==> src/rtl/phy_rx_lanes.sv <==
// phy_rx_lanes: single-clock PHY receive path.
// Hunts for byte alignment on a serial stream using a COMMA symbol, declares
// lock after LOCK_COUNT consecutive aligned commas, then distributes data
// bytes round-robin over NUM_LANES lanes and flags IDLE/COMMA symbols.
// Optional build macro PHY_RX_LOCK_LOSS_EN: a comma seen at the wrong bit
// phase while ACTIVE pulses lock_err and forces re-alignment.
//
// Handshake: valid_out[i] is a one-cycle strobe with no back-pressure; lane i
// of data_out is stable from that strobe until lane i is written again.
// frame_valid strobes together with the write of the last lane.
module phy_rx_lanes #(
    parameter int              WIDTH      = 8,
    parameter int              NUM_LANES  = 4,
    parameter int              LOCK_COUNT = 4,
    parameter logic [WIDTH-1:0] COMMA     = 8'hBC,
    parameter logic [WIDTH-1:0] IDLE      = 8'h7C
) (
    input  logic                       clk_32f,
    input  logic                       rst_L,
    input  logic                       data_in,
    output logic                       active,
    output logic                       idle_out,
    output logic [NUM_LANES*WIDTH-1:0] data_out,
    output logic [NUM_LANES-1:0]       valid_out,
    output logic                       frame_valid,
    output logic                       lock_err,
    output logic [1:0]                 state_dbg
);

    localparam int CNT_W = (WIDTH > 1) ? $clog2(WIDTH) : 1;
    localparam int PTR_W = (NUM_LANES > 1) ? $clog2(NUM_LANES) : 1;
    localparam int LC_W  = $clog2(LOCK_COUNT + 1);

    localparam logic [1:0] SEARCH  = 2'd0;
    localparam logic [1:0] LOCKING = 2'd1;
    localparam logic [1:0] ACTIVE  = 2'd2;

    logic [WIDTH-1:0] sr;
    logic [WIDTH-1:0] sr_next;
    logic [CNT_W-1:0] bit_cnt;
    logic [LC_W-1:0]  comma_cnt;
    logic [PTR_W-1:0] ptr;
    logic [1:0]       state;
    logic             lock_err_r;
    logic             at_bnd;
    logic             is_comma;
    logic             is_idle;

    // Symbol currently completing and its classification
    always_comb begin
        sr_next  = {sr[WIDTH-2:0], data_in};
        at_bnd   = (bit_cnt == CNT_W'(WIDTH - 1));
        is_comma = (sr_next == COMMA);
        is_idle  = (sr_next == IDLE);
    end

    assign state_dbg = state;

`ifdef PHY_RX_LOCK_LOSS_EN
    assign lock_err = lock_err_r;
`else
    assign lock_err = 1'b0;
`endif

    // Alignment FSM, lane distribution and all registered outputs
    always_ff @(posedge clk_32f or negedge rst_L) begin
        if (!rst_L) begin
            sr          <= '0;
            bit_cnt     <= '0;
            comma_cnt   <= '0;
            ptr         <= '0;
            state       <= SEARCH;
            active      <= 1'b0;
            idle_out    <= 1'b0;
            data_out    <= '0;
            valid_out   <= '0;
            frame_valid <= 1'b0;
            lock_err_r  <= 1'b0;
        end else begin
            sr          <= sr_next;
            valid_out   <= '0;
            frame_valid <= 1'b0;
            lock_err_r  <= 1'b0;
            bit_cnt     <= at_bnd ? '0 : bit_cnt + CNT_W'(1);
            case (state)
                SEARCH: begin
                    // Any bit phase may carry the comma; it defines alignment
                    if (is_comma) begin
                        bit_cnt   <= '0;
                        comma_cnt <= LC_W'(1);
                        if (LOCK_COUNT == 1) begin
                            state  <= ACTIVE;
                            active <= 1'b1;
                        end else begin
                            state <= LOCKING;
                        end
                    end
                end
                LOCKING: begin
                    if (at_bnd) begin
                        if (is_comma) begin
                            comma_cnt <= comma_cnt + LC_W'(1);
                            if (comma_cnt == LC_W'(LOCK_COUNT - 1)) begin
                                state  <= ACTIVE;
                                active <= 1'b1;
                            end
                        end else begin
                            state     <= SEARCH;
                            comma_cnt <= '0;
                        end
                    end
                end
                ACTIVE: begin
                    if (at_bnd) begin
                        if (is_comma || is_idle) begin
                            idle_out <= 1'b1;
                        end else begin
                            idle_out                      <= 1'b0;
                            data_out[ptr*WIDTH +: WIDTH]  <= sr_next;
                            valid_out[ptr]                <= 1'b1;
                            if (ptr == PTR_W'(NUM_LANES - 1)) begin
                                frame_valid <= 1'b1;
                                ptr         <= '0;
                            end else begin
                                ptr <= ptr + PTR_W'(1);
                            end
                        end
                    end
`ifdef PHY_RX_LOCK_LOSS_EN
                    else if (is_comma) begin
                        // Comma at the wrong phase: realign on it, keep lane data
                        lock_err_r <= 1'b1;
                        active     <= (LOCK_COUNT == 1);
                        idle_out   <= 1'b0;
                        ptr        <= '0;
                        bit_cnt    <= '0;
                        comma_cnt  <= LC_W'(1);
                        state      <= (LOCK_COUNT == 1) ? ACTIVE : LOCKING;
                    end
`endif
                end
                default: begin
                    state <= SEARCH;
                end
            endcase
        end
    end

endmodule

==> config.mk <==
export PLATFORM = ihp-sg13g2
export DESIGN_NAME = phy_rx_lanes
export DESIGN_NICKNAME = d
export VERILOG_FILES = /design/src/rtl/phy_rx_lanes.sv
export SDC_FILE = /design/constraint.sdc
export NUM_CORES = 1
export LEC_CHECK = 0
export ABC_AREA = 1
export BUFFER_PORTS_ARGS = -buffer_cell sg13g2_buf_1
export CAP_MARGIN = 20
export CORE_UTILIZATION = 35
export CTS_BUF_LIST = sg13g2_buf_16
export CTS_CLUSTER_SIZE = 5
export DETAILED_ROUTE_END_ITERATION = 8
export PLACE_DENSITY = 0.66
export SYNTH_ARGS = -nofsm -noshare
export SYNTH_HDL_FRONTEND = slang
export SYNTH_SLANG_ARGS = --single-unit
==> constraint.sdc <==
create_clock -name clk_32f -period 1.8 [get_ports clk_32f]
set_clock_uncertainty 0.2 [all_clocks]
set_input_delay 0.27 -clock clk_32f [delete_from_list [all_inputs] [get_ports clk_32f]]
set_output_delay 0.27 -clock clk_32f [all_outputs]
set_load 0.05 [all_outputs]
==> ihp-sg13g2_excerpts/config.mk <==
# From ihp-sg13g2/config.mk (excerpt)
# A value set with ?= is a default, which the design's own settings replace.
export DONT_USE_CELLS += \
sg13g2_lgcp_1 \
sg13g2_sighold \
sg13g2_slgcp_1 \
sg13g2_dfrbp_2
export IO_PLACER_V ?= Metal2
export IO_PLACER_H ?= Metal3
export MIN_ROUTING_LAYER    ?= Metal2
export MAX_ROUTING_LAYER    ?= Metal5
==> ihp-sg13g2_excerpts/tech.lef <==
# From ihp-sg13g2/lef/sg13g2_tech.lef (excerpt)
LAYER Metal2
  TYPE ROUTING ;
  DIRECTION VERTICAL ;
  PITCH 0.48 ;
  WIDTH 0.20 ;
END Metal2
LAYER Metal3
  TYPE ROUTING ;
  DIRECTION HORIZONTAL ;
  PITCH 0.42 ;
  WIDTH 0.20 ;
END Metal3
LAYER Metal4
  TYPE ROUTING ;
  DIRECTION VERTICAL ;
  PITCH 0.48 ;
  WIDTH 0.20 ;
END Metal4
LAYER Metal5
  TYPE ROUTING ;
  DIRECTION HORIZONTAL ;
  PITCH 0.42 ;
  WIDTH 0.20 ;
END Metal5
# From ihp-sg13g2/lef/sg13g2_stdcell.lef (excerpt)
SITE CoreSite
  CLASS CORE ;
  SIZE 0.48 BY 3.78 ;
END CoreSite
==> ihp-sg13g2_excerpts/setRC.tcl <==
# From ihp-sg13g2/setRC.tcl (excerpt)
# kohm/um and pF/um, for estimates until the routed wires are extracted.
set_layer_rc -layer Metal2 -resistance 2.53519E-03 -capacitance 1.69121E-04
set_layer_rc -layer Metal3 -resistance 1.54329E-03 -capacitance 1.82832E-04
set_layer_rc -layer Metal4 -resistance 6.31424E-04 -capacitance 1.66454E-04
set_layer_rc -layer Metal5 -resistance 6.84051E-04 -capacitance 8.57431E-05
set_wire_rc -signal -resistance 2.07259E-03 -capacitance 1.73072E-04
set_wire_rc -clock -resistance 2.48603E-03 -capacitance 1.44812E-04
==> ihp-sg13g2_excerpts/cells.lib <==
/* Parts of the Liberty data used for synthesis and timing (excerpt, values as in the source).
   Cells: for some kinds of gate, the type with the most total area after synthesis of the first
   run. Some cells of the worst setup path after synthesis of the first run are included. Some of
   that path's arcs have their delay table, with only the index points near the path's slews and
   loads. The other tables are samples, cut to their first index points. Other cells, attributes and
   tables are omitted. */
/* ihp-sg13g2/lib/sg13g2_stdcell_typ_1p20V_25C.lib */
library (sg13g2_stdcell_typ_1p20V_25C) {
  delay_model : table_lookup;
  capacitive_load_unit (1,pf);
  leakage_power_unit : "1pW";
  time_unit : "1ns";
  voltage_unit : "1V";
  nom_temperature : 25;
  nom_voltage : 1.2;
  operating_conditions (sg13g2_stdcell_typ_1p20V_25C) {
    process : 1;
    temperature : 25;
    voltage : 1.2;
  }
  power_lut_template (POWER_7x7ds1) {
    variable_1 : input_transition_time;
    variable_2 : total_output_net_capacitance;
  }
  lu_table_template (TIMING_DELAY_7x7ds1) {
    variable_1 : input_net_transition;
    variable_2 : total_output_net_capacitance;
  }
  power_lut_template (passive_POWER_7x1ds1) {
    variable_1 : input_transition_time;
  }
  cell (sg13g2_buf_8) {
    area : 23.5872;
    pin (X) {
      direction : "output";
      function : "A";
      timing () {
        related_pin : "A";
        timing_sense : positive_unate;
        timing_type : combinational;
        cell_rise (TIMING_DELAY_7x7ds1) {
          index_1 ("0.0186, 0.0966");
          index_2 ("0.001, 0.1872");
          values ( \
            "0.0558704, 0.128711", \
            "0.0936785, 0.167695" \
          );
        }
      }
    }
    pin (A) {
      direction : "input";
      capacitance : 0.00856578;
    }
  }
  cell (sg13g2_dfrbpq_1) {
    area : 48.9888;
    cell_leakage_power : 510.516;
    pin (Q) {
      direction : "output";
      function : "IQ";
      timing () {
        related_pin : "CLK";
        timing_sense : non_unate;
        timing_type : rising_edge;
        cell_rise (TIMING_DELAY_7x7ds1) {
          index_1 ("0.0186, 0.0966");
          index_2 ("0.0234, 0.039, 0.0648");
          values ( \
            "0.221556, 0.264872, 0.336742", \
            "0.259702, 0.303134, 0.374646" \
          );
        }
      }
    }
    pin (CLK) {
      direction : "input";
      capacitance : 0.00276968;
      internal_power () {
        rise_power (passive_POWER_7x1ds1) {
          index_1 ("0.0186, 0.0966, 0.174");
          values ( \
            "0.0110468, 0.0106605, 0.0106869" \
          );
        }
      }
    }
    pin (D) {
      direction : "input";
      capacitance : 0.00141962;
    }
    pin (RESET_B) {
      direction : "input";
      capacitance : 0.00508666;
    }
    ff (IQ,IQN) {
      clear : "RESET_B'";
      clocked_on : "CLK";
      next_state : "D";
    }
  }
  cell (sg13g2_inv_1) {
    area : 5.4432;
    cell_leakage_power : 63.0032;
    pin (Y) {
      direction : "output";
      function : "!(A)";
    }
    pin (A) {
      direction : "input";
      capacitance : 0.00286745;
    }
  }
  cell (sg13g2_inv_4) {
    area : 10.8864;
    pin (Y) {
      direction : "output";
      function : "!(A)";
      timing () {
        related_pin : "A";
        timing_sense : negative_unate;
        timing_type : combinational;
        cell_rise (TIMING_DELAY_7x7ds1) {
          index_1 ("0.0186, 0.0966, 0.174");
          index_2 ("0.001, 0.0936");
          values ( \
            "0.01671, 0.0844096", \
            "0.031066, 0.126824", \
            "0.0379709, 0.16034" \
          );
        }
      }
    }
    pin (A) {
      direction : "input";
      capacitance : 0.0112211;
    }
  }
  cell (sg13g2_nand2_1) {
    area : 7.2576;
    cell_leakage_power : 81.2456;
    pin (Y) {
      direction : "output";
      function : "!(A*B)";
      timing () {
        related_pin : "A";
        timing_sense : negative_unate;
        timing_type : combinational;
        cell_rise (TIMING_DELAY_7x7ds1) {
          index_1 ("0.0966, 0.174, 0.3294");
          index_2 ("0.001, 0.0234, 0.039");
          values ( \
            "0.0437056, 0.129513, 0.174291", \
            "0.0541793, 0.163308, 0.213434", \
            "0.0673349, 0.215685, 0.278617" \
          );
        }
      }
      internal_power () {
        related_pin : "B";
        rise_power (POWER_7x7ds1) {
          index_1 ("0.0186, 0.0966");
          index_2 ("0.001, 0.0234, 0.039");
          values ( \
            "0.00191815, 0.00206323, 0.00203896", \
            "0.00176814, 0.00192937, 0.00193448" \
          );
        }
      }
    }
    pin (A) {
      direction : "input";
      capacitance : 0.00288593;
    }
    pin (B) {
      direction : "input";
      capacitance : 0.00297812;
    }
  }
  cell (sg13g2_nor2_1) {
    area : 7.2576;
    cell_leakage_power : 82.9235;
    pin (Y) {
      direction : "output";
      function : "!(A+B)";
    }
    pin (A) {
      direction : "input";
      capacitance : 0.00304068;
    }
    pin (B) {
      direction : "input";
      capacitance : 0.00291906;
    }
  }
  cell (sg13g2_nor2_2) {
    area : 10.8864;
    pin (Y) {
      direction : "output";
      function : "!(A+B)";
      timing () {
        related_pin : "A";
        timing_sense : negative_unate;
        timing_type : combinational;
        cell_rise (TIMING_DELAY_7x7ds1) {
          index_1 ("0.0186, 0.0966");
          index_2 ("0.001, 0.0234, 0.039");
          values ( \
            "0.0393946, 0.106203, 0.15156", \
            "0.0627281, 0.136898, 0.183051" \
          );
        }
      }
    }
    pin (A) {
      direction : "input";
      capacitance : 0.00580332;
    }
    pin (B) {
      direction : "input";
      capacitance : 0.00560432;
    }
  }
  cell (sg13g2_xnor2_1) {
    area : 14.5152;
    cell_leakage_power : 194.767;
    pin (Y) {
      direction : "output";
      function : "!(A^B)";
    }
    pin (A) {
      direction : "input";
      capacitance : 0.00562179;
    }
    pin (B) {
      direction : "input";
      capacitance : 0.00508831;
    }
  }
}
# Use of the excerpt's cells after synthesis of the first run
# cell_type n total_area_um2
set synth_cell_usage {}
lappend synth_cell_usage {dfrbpq_1 55 2694.4}
lappend synth_cell_usage {nand2_1 99 718.5}
lappend synth_cell_usage {nor2_1 17 123.4}
lappend synth_cell_usage {inv_1 13 70.8}
lappend synth_cell_usage {inv_4 3 32.7}
lappend synth_cell_usage {xnor2_1 2 29.0}
lappend synth_cell_usage {buf_8 1 23.6}
lappend synth_cell_usage {nor2_2 2 21.8}
lappend synth_cell_usage {{other types (12)} 51 482.6}
lappend synth_cell_usage {{all cells} 243 4196.7}

# Cell delays on the worst setup path before layout of the first run
# No wires, ideal clock.
dict set report synth_path_start {
  path_type {register -> register}
  launch_clock_arrival_ns 0.0000
}
# cell_type arc edges in_slew_ns fanout output_load_pF cell_delay_ns
set synth_path_arcs {}
lappend synth_path_arcs {dfrbpq_1 CLK->Q rise->rise 0.0000 5 0.0648 0.3277}
lappend synth_path_arcs {inv_2 A->Y rise->fall 0.2690 3 0.0086 0.0717}
lappend synth_path_arcs {nor2_1 B->Y fall->rise 0.0554 1 0.0029 0.0581}
lappend synth_path_arcs {inv_1 A->Y rise->fall 0.0633 2 0.0090 0.0551}
lappend synth_path_arcs {nor2_2 A->Y fall->rise 0.0416 2 0.0090 0.0708}
lappend synth_path_arcs {nand2_2 B->Y rise->fall 0.0595 3 0.0192 0.0885}
lappend synth_path_arcs {inv_4 A->Y fall->rise 0.0721 4 0.0227 0.0470}
lappend synth_path_arcs {buf_8 A->X rise->rise 0.0396 10 0.0347 0.0793}
lappend synth_path_arcs {nand2_2 A->Y rise->fall 0.0315 8 0.0228 0.0807}
lappend synth_path_arcs {nand2_1 A->Y fall->rise 0.1065 1 0.0029 0.0527}
lappend synth_path_arcs {nand2_1 A->Y rise->fall 0.0533 1 0.0014 0.0422}
dict set report synth_capture {
  arrival_ns 0.9737
  required_ns 1.4794
  slack_ns 0.5057
}

==> run summary, run 1 <==
The run finished with clean final reports. Wires add up to 7320 um. Clock root buffer master: buf_16. For the worst setup path, the data required time is 1.64 ns. The worst-case register-to-register setup slack was 0.38 ns; the number of antenna violations at the first check in global routing was 0. The tools report the area of the mapped netlist as 4200 um^2. For the max-slew violation total from the final report, the log shows 0.

The endpoint kind of the worst setup timing path was a flop. Fill cells in the final layout number 709. STA puts the critical path data arrival time at 1.26 ns. The number of core rows is 28, and the post-synth net total is 246. Clock-pin slew was measured on the worst setup and hold paths at 0.02 ns. The area of the multi-input gates is 1320 um^2, and the cell count after synthesis is 243.

The share of synthesized area in the top cell type comes to 64.2%. The largest total area in the synthesized netlist belongs to dfrbpq_1. The number of clock buffers added by TritonCTS is 9. The floorplan step set the die height to 145 um. The tools report the number of buffers inserted by hold repair at cts as 0.

In the final design database the tool counted 319 nets. The number of clock sinks is 55, and the starting density of the core is 36.4%. The run gives 0.16 ns as the worst-skew pair later-pin latency. Summing all placed instances gives a cell area of 4630 um^2. The startpoint kind of the worst setup timing path was a flop. The tightest slew margin relative to the limit is 90.6%, and the number of input and output port buffers inserted is 43. For this run, the register share of the synthesized area comes to 64.2%. The floorplan step defined a die boundary enclosing 20,900 um^2.

Across the whole layout, storage elements account for 2690 um^2. The run gives 5.04% as the combined global-route utilization of all metal layers. The critical path is of the flop to flop type. The worst hold path passes through 0 cells. The worst-case clock buffer depth is 2, and the final instance area is 5040 um^2. The tools report the origin of the critical flop-to-flop path as state_dbg[1]$_DFFE_PN0P_. The average instance in the mapped netlist occupies 17.3 um^2.

For this floorplan the total number of well-tap instances is 0. The maximum fanout count along the critical path works out to 7. The run gives 5530 um as the HPWL reported at the end of detailed placement. The detailed-route vias per instance is 5.45. The post-detailed-route wirelength per cell is 23.2 um.

The tightest min-delay check is of the flop to flop type. The largest vdd supply drop is 5.08 mV, and the layout overhead on the synthesized area is 20.2%. Ranked by total cell area, the synthesized netlist is headed by dfrbpq_1, nand2_1, nand3_1. The count of placed standard cells in the final layout, fillers left out was 315.

Routability-driven placement finished with a final weighted congestion of 0.486. The number of DRC violations after detailed routing is 0. In this run the critical register-to-register path is captured at data_out[5]$_DFFE_PN0P_.

The post-CTS resize count is 0. The first global-routing pass estimated 11,600 um of wire. The logs give 0 ns for the total negative setup slack and 305 for the placed cell count. The synthesized design contains 55 register bits. For this block, the initial DRC count from the detailed router was 73. The clock period could shrink to 1.42 ns. The path with the worst hold slack has its endpoint at sr[2]$_DFF_PN0_. The number of max-fanout violations in the final report came out at 0. Once the clock tree was built, the setup fixing pass inserted 0 buffers. The count of final hold-check violations is 0.

The number of top-level pins was 45; the die width was 145 um. The count of nets left with antenna violations once routing finished came out at 0. At the pin with the least slew margin, the transition time is 0.236 ns.

The first detailed-routing pass took 4 iterations. Summing over every cut layer, the via total after detailed routing is 1,718. The placeable core region is 11,500 um^2.

The number of antenna diodes in the final layout is 0. The number of violations of the max-capacitance limit is 0, and the count of cells along the worst register-to-register path is 10. The final cycle utilization of the critical path is 78.7%.

Timing would allow up to 0.706 GHz. Entering global routing, the biggest net connects 9 pins. The number of global-route vias before repair was 1,750; the fraction of layout cells with a size suffix above 1 was 8.25%. Setup violations remaining at the end of the flow were counted as 0. The maximum level of the CTS H-tree is 3.

The final global-route overflow total is 0. In this run the power density over the cells is 619 nW/um^2. Setup repair after global routing left no endpoint under its margin.

The run gives 0.0733 ns as the final worst hold slack. TritonCTS built the clock tree. The run gives 1 as the count of warnings emitted by yosys. The static leakage power came out at 430 nW. The worst hold path begins at sr[1]$_DFF_PN0_. Counting distinct cell types in the post-synthesis netlist gives 20.
[cell families (layout without fill, tap and decap cells)]
| group | Yosys count | in the layout | synth area share (%) |
|---|---|---|---|
| and+or+nand+nor | 155 | 155 | 29.0 |
| DFF | 55 | 55 | 64.2 |
| buffers and inverters | 23 | 95 | 4.15 |
| AOI/OAI and AO/OA | 5 | 5 | 1.08 |
| xor gates and xnor gates | 4 | 4 | 1.38 |
| other | 1 | 1 | 0.173 |
[placed cells by master (no fill, tap or decap)]
| cell | netlist | layout |
|---|---|---|
| xor2_1 | 2 | 2 |
| nor2_1 | 17 | 17 |
| inv_2 | 2 | 2 |
| nand3_1 | 19 | 19 |
| dfrbpq_1 | 55 | 55 |
| inv_1 | 13 | 14 |
| o21ai_1 | 3 | 3 |
| buf_16 | 0 | 9 |
| buf_2 | 2 | 2 |
| tielo | 1 | 1 |
| a21oi_1 | 2 | 2 |
| inv_4 | 3 | 3 |
| nor3_1 | 4 | 4 |
| nand4_1 | 2 | 2 |
| nand2_1 | 99 | 99 |
| buf_1 | 2 | 65 |
| nand2_2 | 8 | 8 |
| nor2b_1 | 4 | 4 |
| xnor2_1 | 2 | 2 |
| nor2_2 | 2 | 2 |
[report_power, final]
group          switching, mW  internal, mW
Sequential            0.0389          1.74
Combinational          0.223        0.0610
Clock                  0.333         0.728
Total                  0.596          2.53
[synthesized netlist by cell type]
library cell   n
inv_2          2
buf_8          1
nor2b_1        4
buf_2          2
xnor2_1        2
xor2_1         2
inv_1         13
nand2_1       99
dfrbpq_1      55
nand4_1        2
a21oi_1        2
tielo          1
nand3_1       19
buf_1          2
nand2_2        8
o21ai_1        3
inv_4          3
nor2_2         2
nor2_1        17
nor3_1         4
[layout make-up]
| type | count | share of cell area (%) |
|---|---|---|
| tie | 1 | 0.144 |
| timing repair buffer | 67 | 9.71 |
| sequential | 55 | 53.4 |
| inverter | 18 | 2.34 |
| clock inverter | 1 | 0.108 |
| clock buffer | 9 | 8.09 |
| multi-input combinational | 164 | 26.2 |
[worst max-delay path, cell delays in order, from the launching register on]
cell      delay (ns)
dfrbpq_1        0.23
inv_2           0.06
nor2_1          0.06
inv_1           0.05
nor2_2          0.10
nand2_2         0.11
inv_4           0.05
buf_1           0.13
buf_1           0.16
nand3_1         0.09
nand2_1         0.06
[flip-flops by register name (all words and copies together), names as in the netlist]
name,cells
active,1
bit_cnt,3
ptr,2
data_out,32
frame_valid,1
comma_cnt,3
sr,7
state_dbg,2
idle_out,1
valid_out,3
[routing by layer]
metal | up-vias | GRT usage, % | share of wire (%) | wire length, um
Metal5 | - | 0 | 0 | 0
Metal4 | 0 | 0 | 0.51 | 37
Metal3 | 12 | 8.60 | 48 | 3530
Metal2 | 759 | 12.0 | 51 | 3750
Metal1 | 947 | - | - | -
[worst max-delay path by stage]
stage / start / endpoint / slack (ns) / depth (start not counted)
after floorplan: state_dbg[1]$_DFFE_PN0P_ / data_out[0]$_DFFE_PN0P_ / 0.51 / 10
after global placement: data_in / data_out[7]$_DFFE_PN0P_ / 0.42 / 11
after detailed placement: data_in / comma_cnt[2]$_DFFE_PN0P_ / 0.39 / 10
after CTS: state_dbg[1]$_DFFE_PN0P_ / data_out[5]$_DFFE_PN0P_ / 0.39 / 10
after global routing: sr[3]$_DFF_PN0_ / comma_cnt[2]$_DFFE_PN0P_ / 0.22 / 7
final: state_dbg[1]$_DFFE_PN0P_ / data_out[5]$_DFFE_PN0P_ / 0.38 / 10
[stage by stage]
| stage | utilization (%) | setup slack [ns] | total power [mW] |
|---|---|---|---|
| final | 43.7 | 0.384 | 3.12 |
| after CTS | 43.7 | 0.387 | 3.15 |
| after global placement | 40.2 | 0.420 | 2.08 |
| after global routing | 43.7 | 0.217 | 3.22 |
| after floorplan | - | 0.506 | 1.98 |
| after detailed placement | 40.2 | 0.385 | 2.08 |
No activity file was read; power rests on OpenSTA's default activity.
==> run 2, diff against run 1 <==
--- a/config.mk
+++ b/config.mk
@@ -5,14 +5,14 @@
 export SDC_FILE = /design/constraint.sdc
 export NUM_CORES = 1
 export LEC_CHECK = 0
-export ABC_AREA = 1
+export ABC_AREA = 0
 export BUFFER_PORTS_ARGS = -buffer_cell sg13g2_buf_1
 export CAP_MARGIN = 20
 export CORE_UTILIZATION = 35
 export CTS_BUF_LIST = sg13g2_buf_16
 export CTS_CLUSTER_SIZE = 5
 export DETAILED_ROUTE_END_ITERATION = 8
-export PLACE_DENSITY = 0.66
+export PLACE_DENSITY = 0.67
 export SYNTH_ARGS = -nofsm -noshare
 export SYNTH_HDL_FRONTEND = slang
 export SYNTH_SLANG_ARGS = --single-unit
==> constraint.sdc (replaced) <==
create_clock -name clk_32f -period 1.44 [get_ports clk_32f]
set_clock_uncertainty 0.2 [all_clocks]
set_input_delay 0.216 -clock clk_32f [delete_from_list [all_inputs] [get_ports clk_32f]]
set_output_delay 0.216 -clock clk_32f [all_outputs]
set_load 0.05 [all_outputs]
==> run 2 against run 1 <==
Against the previous run: flip-flop and latch count did not move; clock power rose by 27%; combinational power rose by 16%; non-clock buffer count rose by 14; critical endpoint is now data_out[0]$_DFFE_PN0P_; synthesized cell count fell by 38%; first-iteration DRC count fell by 44%; critical path type unchanged; global-route usage fell by 0.22 points; core utilization rose by 2.6 points; register-to-register slack got worse by 0.29 ns.
==> run summary, run 2 <==
The count of cells along the worst register-to-register path works out to 7. Headroom to the max-slew limit came out at 90.7%. The critical path is of the flop to flop type.

For this design the ratio of total power to cell area is 781 nW/um^2. The tools report the combined global-route utilization of all metal layers as 4.82%. The buffers plus inverters on the worst setup path was 2; the switching part of the total power was 18.4%. In the layout the commonest cells are buf_1, dfrbpq_1, mux2_1, inv_1, buf_16. The floorplan step defined a core boundary enclosing 10,700 um^2. The tools report the cell count after synthesis as 150.

The die width works out to 141 um. In this run the critical register-to-register path is captured at data_out[0]$_DFFE_PN0P_. The post-synthesis sequential element count was 55. In this run the critical register-to-register path is launched from state_dbg[1]$_DFFE_PN0P_. The tools report the worst-case clock buffer depth as 2. Flip-flop count of the largest register, all copies and words added: 32. In the final layout, the multi-input gates occupy 1140 um^2.

On the critical path, the stage with the largest delay is an instance of dfrbpq_2. The max-slew violation total from the final report is 0, and the clock-pin slew on the worst setup and hold paths is 0.02 ns. The floorplan step defined a die boundary enclosing 19,800 um^2. Counting instances in the post-synthesis netlist gives the leading cell types as dfrbpq_1, mux2_1, inv_1, nand3_1. In this run the cell area of the synthesized design comes to 3910 um^2. The tools report the static leakage power as 394 nW.

Total power for the finished layout comes to 3.88 mW. Once placement finished, the instance area stood at 4420 um^2. The tools report the number of max-fanout violations in the final report as 0. For the number of antenna violations at the first check in global routing, the log shows 0.

The cell type group with the largest total delay on the critical path was simple AND/OR/NAND/NOR gates. In the final layout, flip-flops and latches occupy 2700 um^2. The run gives 0.09 ns as the worst-case register-to-register setup slack.

The largest single stage delay on the critical path is 0.21 ns. In this run the biggest area consumer among cell types represents 68.9% of the synthesized area. The path with the worst hold slack has its endpoint at sr[0]$_DFF_PN0_. The tools report the number of endpoints failing setup at the final stage as 0. The transition at the pin with the smallest max-transition slack works out to 0.234 ns. The number of DRC violations after detailed routing is 0, and the post-synthesis cell type count is 27. The critical path goes through nand2b_1 > nor2_2 > buf_1 > nand2b_2 > nor3_2 > buf_2 > mux2_1. Pin placement for this block handled 45 I/O pins. The pin count of the biggest net entering global routing was 9.

The first global-routing pass estimated 10,200 um of wire. The finished cells cover 4970 um^2. The maximum clock rate was 0.743 GHz.

The worst slack at placement is -0.0706 ns, and the number of violations of the max-capacitance limit is 0. The most used flip-flop cell after synthesis is dfrbpq_1. Cells fill 46.4% of the core in the end.

The first detailed-routing pass took 4 iterations. The routed wire length was 6560 um. The post-synth net total is 153, and the number of core rows is 27. The detailed-route vias per instance is 5.53, and the HPWL reported at the end of detailed placement is 5000 um.

Hold is met by 0.0741 ns. The run finished with clean final reports. Counting flops per register, the top entry is data_out. TritonCTS built the clock tree.

After layout, the worst setup slack is 0.0944 ns. The worst setup path is captured at a flop. The most frequent cell after synthesis was dfrbpq_1. Counting the fill cells in the layout gives 612.

The critical hold path startpoint is data_in. The total overflow left after global routing is 0. The final cycle utilization of the critical path was 93.4%.

Yosys attributes the largest share of cell area to dfrbpq_1, mux2_1, xnor2_1. Setup repair after global routing left no endpoint under its margin. In the final layout, the registers with the most flip-flops are data_out (32), sr (7).

Once detail routing completed, the nets flagged for antenna violations numbered 0. After clock tree synthesis, the flow added hold-fix buffers numbering 0. IR analysis of the VDD net gives a maximum drop of 9.38 mV. The routability congestion estimate from global placement was 0.498.

The worst setup path is launched from a flop. The run gives 1 as the count of warnings emitted by yosys. From bottom edge to top edge, the die measures 141 um. The number of diodes was 0; the number of input and output port buffers inserted was 43. The well-tap cell count is 0, and the register share of total power is 56.6%. The initial utilization of the core area, before any placement, comes to 36.5%. The post-detailed-route wirelength per cell came out at 27.2 um.

After the first detailed-routing iteration, the DRC count stood at 41. Of all nets on the critical path, the largest fanout is 6. At the worst endpoint, the arrival time is 1.19 ns.

Summing over every cut layer, the via total after detailed routing is 1,333. For the finished layout, the period the worst path requires is 1.35 ns. The number of global-route vias before repair was 1,496; the switching power of the nets was 712 uW.

The cell depth of the worst min-delay path was 2. The area growth from synthesis to layout is 27.1%. Of the cells placed in the final design, the portion with a size suffix greater than 1 is 12.4%. The worst hold-check path type is input port to flop. The count of final hold-check violations is 0.

The number of clock buffers inserted by TritonCTS was 9. The clock root buffer master is buf_16. Per report_power, the combinational group accounts for 8.6% of the total.

The number of clock sinks is 55. The library cell used most frequently in the layout, excluding fill and tap cells, is buf_1. Of the total power, the clock network draws 34.8%. STA puts the critical path data required time at 1.28 ns. In this run the number of H-tree levels came out at 3. Total internal power: 3.17 mW. The top cell type by total area after synthesis is dfrbpq_1. The worst-skew pair later-pin latency was 0.16 ns; the synthesized area per cell was 26.1 um^2. The sequential share of the synthesized area was 68.9%. In the final design database the tool counted 239 nets.
## run 2: changes by cell type in the layout (fill, tap and decap cells not counted), sizes merged, moves of 3 or more
cell | before | now
buf | 76 | 90
inv | 19 | 13
mux2 | 0 | 33
nand2 | 107 | 5
nand2b | 0 | 6
nand3 | 19 | 6
nor2 | 19 | 5
nor2b | 4 | 1
or4 | 0 | 3
## run 2: through the flow
step	TNS [ns]	cells
after global placement	-0.416	220
after detailed placement	-0.765	220
after CTS	0	238
after floorplan	0	150
final	0	241
after global routing	0	241
## run 2: cell type report
class | instances | area share, %
sequential | 55 | 54.3
clock inverter | 7 | 0.766
timing repair buffer | 81 | 13.1
multi-input combinational | 82 | 22.8
inverter | 6 | 0.657
tie | 1 | 0.146
clock buffer | 9 | 8.21
## run 2: logic make-up (layout without fill, tap and decap cells)
family                    Yosys count  count (layout)  share of synthesized area (%)
DFF                                55              55                           68.9
muxes                              33              33                           15.4
and+or+nand+nor                    35              35                           8.91
other                               1               1                          0.186
buffers and inverters              12             103                           2.55
xor gates and xnor gates            5               5                           1.86
AOI/OAI and AO/OA                   9               9                           2.27
## run 2: what timing repair did
action / in CTS / in global routing
resized for setup: 0 / 5
setup buffers: 2 / 3
cloned: 0 / 0
pin swaps: 1 / 3
endpoints found under the setup margin: 8 / 25
## run 2: worst reg2reg max path, delay by kind of cell, from the launching register on
kind | cells | stage delay (ns)
simple gates | 4 | 0.42
flops | 1 | 0.21
mux | 1 | 0.16
buf+inv | 2 | 0.24
## run 2: worst max-delay path by stage
stage	depth (start not counted)	to	slack (ns)	startpoint
final	7	data_out[0]$_DFFE_PN0P_	0.09	state_dbg[1]$_DFFE_PN0P_
after global routing	6	data_out[30]$_DFFE_PN0P_	0.001	state_dbg[1]$_DFFE_PN0P_
after CTS	6	data_out[28]$_DFFE_PN0P_	0.007	state_dbg[1]$_DFFE_PN0P_
after detailed placement	6	data_out[3]$_DFFE_PN0P_	-0.07	data_in
after global placement	6	data_out[1]$_DFFE_PN0P_	-0.05	data_in
after floorplan	6	data_out[0]$_DFFE_PN0P_	0.002	state_dbg[0]$_DFFE_PN0P_
## run 2: power by group through the flow
stage | Sequential, mW | Clock, mW | Combinational [mW]
2_1_floorplan | 2.38 | 0 | 0.0602
3_3_place_gp | 2.21 | 0 | 0.335
3_5_place_dp | 2.21 | 0 | 0.338
4_1_cts | 2.20 | 1.38 | 0.337
5_1_grt | 2.21 | 1.43 | 0.355
6_report | 2.20 | 1.35 | 0.332
## run 2: metal layers
metal / vias up / GRT usage (%) / wire [um]
Metal5: - / 0 / 0
Metal4: 0 / 0 / 24
Metal3: 5 / 7.96 / 2960
Metal2: 579 / 11.8 / 3570
Metal1: 749 / - / -
